**config.mk**
```make
export PLATFORM = ihp-sg13g2
export DESIGN_NAME = if_fetch_ctrl
export DESIGN_NICKNAME = d
export VERILOG_FILES = /design/src/rtl/if_fetch_ctrl_pkg.sv /design/src/rtl/if_fetch_ctrl_sat_counter.sv /design/src/rtl/if_fetch_ctrl.sv
export SDC_FILE = /design/constraint.sdc
export NUM_CORES = 1
export LEC_CHECK = 0
export BUFFER_PORTS_ARGS = -buffer_cell sg13g2_buf_2
export CELL_PAD_IN_SITES_DETAIL_PLACEMENT = 0
export CELL_PAD_IN_SITES_GLOBAL_PLACEMENT = 1
export CORE_MARGIN = 35
export CORE_UTILIZATION = 46
export DETAILED_ROUTE_END_ITERATION = 10
export GPL_TIMING_DRIVEN = 0
export PLACE_DENSITY_LB_ADDON = 0.15
export SLEW_MARGIN = 10
export SYNTH_ARGS = -nofsm -noshare
export SYNTH_HDL_FRONTEND = slang
export SYNTH_SLANG_ARGS = --single-unit
```
**constraint.sdc**
```tcl
create_clock -name Clk -period 2.09 [get_ports Clk]
set_clock_uncertainty 0.15 [all_clocks]
set_input_delay 0.418 -clock Clk [delete_from_list [all_inputs] [get_ports Clk]]
set_output_delay 0.418 -clock Clk [all_outputs]
set_load 0.02 [all_outputs]
```
**src/rtl/if_fetch_ctrl_pkg.sv**
```systemverilog
// Shared definitions for the IF-stage fetch controller: FSM state encoding
// and the PC-select codes driven onto {cPCMux, cPCSrc}.
package if_fetch_ctrl_pkg;

    typedef enum logic [1:0] {
        ST_HOLD  = 2'd0,
        ST_RUN   = 2'd1,
        ST_FLUSH = 2'd2,
        ST_HALT  = 2'd3
    } fetch_state_t;

    localparam logic [1:0] PCSEL_PC4 = 2'b00;
    localparam logic [1:0] PCSEL_BR  = 2'b01;
    localparam logic [1:0] PCSEL_JR  = 2'b10;

endpackage

```
**src/rtl/if_fetch_ctrl_sat_counter.sv**
```systemverilog
// Generic W-bit incrementer that sticks at all-ones instead of wrapping.
module sat_counter #(
    parameter int W = 16
) (
    input  logic         clk,
    input  logic         rst_n,
    input  logic         inc,
    output logic [W-1:0] count
);

    always_ff @(posedge clk or negedge rst_n) begin
        if (!rst_n)
            count <= '0;
        else if (inc && (count != {W{1'b1}}))
            count <= count + W'(1);
    end

endmodule

```
**src/rtl/if_fetch_ctrl.sv**
```systemverilog
// IF-stage sequencing controller: post-reset hold, redirect arbitration
// (EX branch over ID jr), load-use stall, halt, and post-redirect bubbles.
//
// state | meaning
// HOLD  | post-reset fetch hold, PC frozen, IF/ID and ID/EX flushed
// RUN   | normal fetch, redirects / stalls / halt arbitrated
// FLUSH | extra IF/ID bubbles after a redirect (imem latency)
// HALT  | fetch stopped until reset
module if_fetch_ctrl
    import if_fetch_ctrl_pkg::*;
#(
    parameter int RESET_HOLD    = 2,
    parameter int EXTRA_BUBBLES = 0,
    parameter int CNT_W         = 16
) (
    input  logic             Clk,
    input  logic             Reset,
    input  logic             iStallReq,
    input  logic             iJumpReg,
    input  logic             iBranchTaken,
    input  logic             iHalt,
    output logic             oPCSrc,
    output logic             oPCMux,
    output logic             oPCWrite,
    output logic             oIFIDWrite,
    output logic             oIFIDFlush,
    output logic             oIDEXFlush,
    output logic [1:0]       oState,
    output logic [CNT_W-1:0] oRedirects
);

    localparam logic [3:0] HOLD_LAST = 4'(RESET_HOLD - 1);
    localparam logic [1:0] BUB_LOAD  = 2'(EXTRA_BUBBLES);

    fetch_state_t state;
    logic [3:0]   hold_cnt;
    logic [1:0]   bub_cnt;
    logic [1:0]   pc_sel;
    logic         redirect;

    // Outputs decode straight from state and requests so a redirect
    // steers the PC on the same edge it is requested.
    always_comb begin
        pc_sel     = PCSEL_PC4;
        oPCWrite   = 1'b0;
        oIFIDWrite = 1'b0;
        oIFIDFlush = 1'b0;
        oIDEXFlush = 1'b0;
        redirect   = 1'b0;
        case (state)
            ST_HOLD: begin
                oIFIDFlush = 1'b1;
                oIDEXFlush = 1'b1;
            end
            ST_RUN: begin
                if (iBranchTaken) begin
                    pc_sel     = PCSEL_BR;
                    oPCWrite   = 1'b1;
                    oIFIDWrite = 1'b1;
                    oIFIDFlush = 1'b1;
                    oIDEXFlush = 1'b1;
                    redirect   = 1'b1;
                end else if (iJumpReg) begin
                    pc_sel     = PCSEL_JR;
                    oPCWrite   = 1'b1;
                    oIFIDWrite = 1'b1;
                    oIFIDFlush = 1'b1;
                    redirect   = 1'b1;
                end else if (iHalt) begin
                    oPCWrite = 1'b0;
                end else if (iStallReq) begin
                    oIDEXFlush = 1'b1;
                end else begin
                    oPCWrite   = 1'b1;
                    oIFIDWrite = 1'b1;
                end
            end
            ST_FLUSH: begin
                oPCWrite   = 1'b1;
                oIFIDWrite = 1'b1;
                oIFIDFlush = 1'b1;
                if (iBranchTaken) begin
                    pc_sel     = PCSEL_BR;
                    oIDEXFlush = 1'b1;
                    redirect   = 1'b1;
                end
            end
            ST_HALT: begin
                oIFIDFlush = 1'b1;
                oIDEXFlush = 1'b1;
            end
        endcase
    end

    always_ff @(posedge Clk or negedge Reset) begin
        if (!Reset) begin
            state    <= ST_HOLD;
            hold_cnt <= '0;
            bub_cnt  <= '0;
        end else begin
            case (state)
                ST_HOLD: begin
                    hold_cnt <= hold_cnt + 4'd1;
                    if (hold_cnt == HOLD_LAST)
                        state <= ST_RUN;
                end
                ST_RUN: begin
                    if (redirect) begin
                        if (EXTRA_BUBBLES > 0) begin
                            state   <= ST_FLUSH;
                            bub_cnt <= BUB_LOAD;
                        end
                    end else if (iHalt) begin
                        state <= ST_HALT;
                    end
                end
                ST_FLUSH: begin
                    if (redirect) begin
                        bub_cnt <= BUB_LOAD;
                    end else begin
                        bub_cnt <= bub_cnt - 2'd1;
                        if (bub_cnt == 2'd1)
                            state <= ST_RUN;
                    end
                end
                ST_HALT: begin
                    state <= ST_HALT;
                end
            endcase
        end
    end

    sat_counter #(.W(CNT_W)) u_redirect_cnt (
        .clk   (Clk),
        .rst_n (Reset),
        .inc   (redirect),
        .count (oRedirects)
    );

    assign oPCMux = pc_sel[1];
    assign oPCSrc = pc_sel[0];
    assign oState = state;

endmodule

```
==> impl_metrics.tcl, run 1 <==
set metrics [dict create \
    status "complete, no violations" \
    hold_end "hold_cnt[3]" \
    path_max_fanout 8 \
    syn-instance-count 130 \
    ioPinCount 30 \
    place_ws_ps 290 \
    ff2ff_path_depth 9 \
    antennaDiodeCount 0 \
    ys_warn_count 1 \
    taps 0 \
    critPathCaptureType "register" \
    routed_wl_um 4480 \
    start_kind "register" \
    cts_tree "built" \
    drtAntennaViolNets 0 \
    r2r-end "u_redirect_cnt.count[12]" \
    wl_per_cell_um 25.9 \
    overflow 0 \
    cts_sinks 24 \
    ys_ff_latch 24 \
    hp-start "hold_cnt[3]" \
    r2r-start "oState[1]" \
    hold_path_class "register to register" \
    drt-pass1-iter-count 4 \
    initial_core_util_pct 50.4 \
    fmax_mhz 587 \
    gp_congestion 0.544 \
    cts.clk_slew.worst_paths_ps 50 \
    ctsHoldBuffers 0 \
    drive_above_1_share_pct 23.1 \
    rows 17 \
    max_stage_delay_ps 190 \
    die-height_um 140 \
    r2r_slack_ps 390 \
    avgViaCountPerCell 5.90 \
    synth_fp_nets 136 \
    syn_to_final_growth_pct 17.7 \
    finalCritPeriodShare_pct 81.5 \
    routed-wl-metal4_um 19 \
    drc 0 \
    worst_ep_arrival_time_ps 1630 \
    grt_pass1_vias 1092 \
    crit_top_cell "buf_1" \
    synth_cell_type_count 25 \
    track_usage_pct 3.04 \
    setup_ws_ps 386 \
    crit_slowest_cell "dfrbpq_1" \
    metal2_length_um 2140 \
    irDropWorstVdd_v 0.00303 \
    postCtsResizedCells 0 \
    postCtsSetupRepairBufs 0 \
    core_area_um2 4500 \
    post_synth.cell_area_avg_um2 17.5 \
    hold_violations 0 \
    yosysSeqAreaShare_pct 51.8 \
    maxSlewHeadroom_pct 88.9 \
    slew_viol_final 0 \
    grt_pass1_wl_um 6750 \
    numCtsBuffers 5 \
    rsz0062_at_grt "no" \
    cts_root_buf "buf_4" \
    path_buf_inv 5 \
    portBuffers 29 \
    max_cap_violations 0 \
    crit_chain "buf_1 > nand2b_2 > o21ai_1 > buf_4 > buf_1 > buf_8 > buf_1 > nand4_1 > xnor2_1" \
    p_leak_uw 0.127 \
    required_ps 2010 \
    place_hpwl_um 3650 \
    antenna_found_initial 0 \
    layout.nets 181 \
    critPathKind "register to register" \
    drv_fanout 0 \
    critPathTopFamily "buffers and inverters" \
    grt_max_degree 9 \
    fin_tns_setup_ps 0 \
    wl_metal3_um 2320 \
    drtIter0Drc 80 \
    tightestPinTransition_ps 277 \
    p_per_area_nw_per_um2 392 \
    min_path_cells 1 \
    netlist_area_um2 2270 \
    die_w_um 140 \
    ys.flop_type "dfrbpq_1" \
    insertion_delay_ps 190 \
    htree_levels 2 \
    setup_viol 0 \
    period_minus_slack_ps 1700 \
    vias 1020 \
    die_area_um2 19700 \
    ctsLongestPathBuffers 2 \
]
==> metal layers <==
layer	share of wire [%]	GRT usage (%)	up-vias
Metal5	0	0	-
Metal4	0.42	0	0
Metal3	52	5.84	6
Metal2	48	6.35	451
Metal1	-	-	563
==> power breakdown <==
group | internal (µW) | switching (µW)
Combinational | 57.8 | 93.5
Clock | 88.2 | 94.8
Sequential | 677 | 35.9
Total | 823 | 224
==> through the flow <==
| step | hold WS, ps | util [%] | std cells | instance area [µm²] | total power [µW] |
|---|---|---|---|---|---|
| finish | 140 | 59.3 | 173 | 2670 | 1050 |
| global route | 154 | 59.3 | 173 | 2670 | 1090 |
| CTS | 143 | 59.3 | 173 | 2670 | 1060 |
| detailed placement | 130 | 57.7 | 168 | 2600 | 877 |
| global placement | 119 | 56.2 | 159 | 2530 | 872 |
| floorplan | 109 | - | 130 | 2270 | 800 |
==> worst max-delay path by stage <==
| stage | from | end | slack, ps | cells past startpoint |
|---|---|---|---|---|
| after CTS | oState[1] | u_redirect_cnt.count[10] | 380 | 9 |
| after global placement | iBranchTaken | oPCWrite | 550 | 6 |
| after global routing | oState[1] | u_redirect_cnt.count[10] | 260 | 9 |
| final | oState[1] | u_redirect_cnt.count[12] | 390 | 9 |
| after detailed placement | iBranchTaken | u_redirect_cnt.count[10] | 290 | 9 |
| after floorplan | iBranchTaken | oPCWrite | 690 | 4 |
==> layout by cell type, fill, tap and decap left out, drive strengths merged <==
| cell | n |
|---|---|
| nand2 | 9 |
| dfrbpq | 24 |
| nand3b | 2 |
| nor3 | 3 |
| mux2 | 5 |
| a22oi | 1 |
| nor2b | 3 |
| a21o | 2 |
| nand2b | 3 |
| and3 | 4 |
| xor2 | 2 |
| inv | 8 |
| o21ai | 11 |
| nor2 | 7 |
| nand3 | 8 |
| xnor2 | 7 |
| nand4 | 11 |
| buf | 46 |
| or4 | 2 |
| a21oi | 8 |
| and2 | 7 |
==> area by class of cell <==
| cell class | count | area (µm²) |
|---|---|---|
| buffer | 3 | 45.4 |
| clock buffer | 5 | 72.6 |
| fill | 247 | 1830 |
| inverter | 8 | 43.5 |
| multi-input combinational | 95 | 1010 |
| sequential | 24 | 1180 |
| timing repair buffer | 38 | 328 |
==> state kept, by name, indices dropped and copies added (netlist names) <==
signal,count
bub_cnt,2
hold_cnt,4
oState,2
u_redirect_cnt.count,16
==> Yosys cell counts, types with 4 or more instances <==
library cell	count	area share (%)
nor2_1	4	1.3
inv_1	8	1.9
mux2_1	5	4.0
nand2_1	9	2.9
xnor2_1	7	4.5
o21ai_1	11	4.4
nand4_1	11	5.3
dfrbpq_1	24	52
a21oi_1	8	3.2
and3_1	4	2.2
and2_1	7	2.8
nand3_1	8	3.2
==> kinds of logic (layout without fill, tap and decap cells) <==
logic type,Yosys count,count (layout),share of synthesized area [%]
and+or+nand+nor,59,59,25.3
DFF,24,24,51.8
AOI/OAI and AO/OA,22,22,9.19
buffers and inverters,11,54,3.92
xor gates and xnor gates,9,9,5.76
muxes,5,5,4.00
No activity file was read; power rests on OpenSTA's default activity.
==> inputs of run 2 (changes only) <==
CORE_UTILIZATION = 43   (was 46)
clock period = 1.7 ns   (was 2.09 ns; I/O delays follow)
==> run 2 against run 1 <==
Hold slack lost 8.5 ps. First-iteration DRC count down 51%. Sequential share of layout area rose by 0.060 points. Maximum frequency is 6.7% higher. Combinational power increased by 21%. Sequential power is 23% higher. Clock-buffer cell count unchanged. Critical path type unchanged.
==> impl_metrics.tcl, run 2 (synthesis gave the netlist of run 1 again) <==
set metrics [dict create \
    status "complete, no violations" \
    critPathKind "register to register" \
    start_kind "register" \
    reg.largest.list "u_redirect_cnt.count: 16 flops, hold_cnt: 4 flops" \
    p_sw_share_pct 21.3 \
    power_frac_clock_pct 17.5 \
    antennaDiodeCount 0 \
    p_comb_share_pct 14.3 \
    required_ps 1620 \
    crit_top_cell "buf_2" \
    die_w_um 143 \
    hold_violations 0 \
    slew_viol_final 0 \
    p_int_uw 1010 \
    worst_ep_arrival_time_ps 1520 \
    core_area_um2 4930 \
    max_stage_delay_ps 200 \
    drtIter0Drc 39 \
    grt_pass1_wl_um 6930 \
    metal2_length_um 2460 \
    period_minus_slack_ps 1600 \
    p_per_area_nw_per_um2 482 \
    die-height_um 143 \
    ioPinCount 30 \
    avgViaCountPerCell 5.88 \
    tightestPinTransition_ps 242 \
    layout.nets 180 \
    rows 18 \
    postCtsSetupRepairBufs 0 \
    drive_above_1_share_pct 24.4 \
    switching_power_uw 274 \
    vias 1012 \
    ctsHoldBuffers 0 \
    cts_tree "built" \
    design_area_um2 2670 \
    regMostFlops "u_redirect_cnt.count" \
    fin_tns_setup_ps 0 \
    insertion_delay_ps 190 \
    p_leak_uw 0.155 \
    cts.clk_slew.worst_paths_ps 40 \
    cts_root_buf "buf_4" \
    setup_ws_ps 103 \
    finalCritPeriodShare_pct 93.9 \
    portBuffers 29 \
    routed_wl_um 4610 \
    most-common-layout-cells "buf_2 (31), dfrbpq_1 (24), o21ai_1 (11), nand4_1 (11), nand2_1 (9)" \
    path_max_fanout 8 \
    place_ws_ps -34.1 \
    rsz0062_at_grt "no" \
    initial_core_util_pct 46.0 \
    dpl_cell_area_um2 2590 \
    critPathTopFamily "buffers and inverters" \
    wl_metal3_um 2130 \
    hold_path_class "register to register" \
    crit_slowest_cell "dfrbpq_1" \
    gp_congestion 0.507 \
    crit_chain "buf_1 > nand2b_2 > o21ai_1 > buf_4 > buf_2 > buf_8 > buf_2 > nand4_1 > xnor2_1" \
    syn_to_final_growth_pct 17.5 \
    largest_reg_flops 16 \
    path_buf_inv 5 \
    dp_cells 167 \
    max_cap_violations 0 \
    grt_max_degree 9 \
    wl_per_cell_um 26.8 \
    final_common_cell "buf_2" \
    fin_cells 172 \
    drtAntennaViolNets 0 \
    htree_levels 2 \
    fmax_mhz 626 \
    overflow 0 \
    fin_util_pct 54.1 \
    numCtsBuffers 5 \
    die_area_um2 20400 \
    grt_pass1_vias 1051 \
    irDropWorstVdd_v 0.00610 \
    cts_sinks 24 \
    maxSlewHeadroom_pct 90.3 \
    setup_viol 0 \
    ctsLongestPathBuffers 2 \
    critPathCaptureType "register" \
    routed-wl-metal4_um 21 \
    drv_fanout 0 \
    track_usage_pct 3.17 \
    antenna_found_initial 0 \
    drt-pass1-iter-count 4 \
    taps 0 \
    drc 0 \
    place_hpwl_um 3740 \
    power_frac_seq_pct 68.2 \
]
-- run 2: changes by cell type in the layout (fill, tap and decap cells not counted) --
cell	before	now
buf_1	10	7
buf_2	29	31
-- run 2: metal layers --
layer | vias up | share of wire [%] | track usage, %
Metal1 | 561 | - | -
Metal2 | 443 | 53 | 7.60
Metal3 | 8 | 46 | 5.33
Metal4 | 0 | 0.46 | 0
Metal5 | - | 0 | 0
-- run 2: layout make-up --
type                       count  area, µm²
clock buffer                   5       72.6
timing repair buffer          37        325
buffer                         3       45.4
sequential                    24       1180
fill                         283       2260
multi-input combinational     95       1010
inverter                       8       43.5
-- run 2: final timing paths --
check,startpoint,endpoint,slack [ps],depth (start not counted)
worst max-delay path,oState[1],u_redirect_cnt.count[12],100,9
worst min-delay path,hold_cnt[3],hold_cnt[3],130,1
worst max register to register,oState[1],u_redirect_cnt.count[12],100,9
worst min register to register,hold_cnt[3],hold_cnt[3],130,1
max in group asynchronous,Reset,hold_cnt[2],780,3
min in group asynchronous,Reset,u_redirect_cnt.count[6],320,2
-- run 2: repair_timing --
action | CTS | global route
setup endpoints to repair | 2 | 2
pin swaps | 0 | 0
gates resized for setup | 1 | 1
cloned | 0 | 0
-- run 2: power groups by stage --
stage	Combinational [µW]	Clock (µW)	Sequential (µW)
4_1_cts	191	234	878
6_report	183	225	877
3_5_place_dp	191	0	888
5_1_grt	205	255	882
3_3_place_gp	188	0	883
2_1_floorplan	70.1	0	914
-- run 2: worst register-to-register path, delay by kind of cell (launching register included) --
family / cells / stage delay [ps]
compound gates: 1 / 110
xor+xnor: 1 / 130
buf+inv: 5 / 590
flops: 1 / 200
simple gates: 2 / 290
-- run 2: per-stage QoR --
stage | hold slack, ps | total power [µW]
final | 132 | 1290
after global routing | 150 | 1340
after CTS | 133 | 1300
after detailed placement | 122 | 1080
after global placement | 120 | 1070
after floorplan | 109 | 984
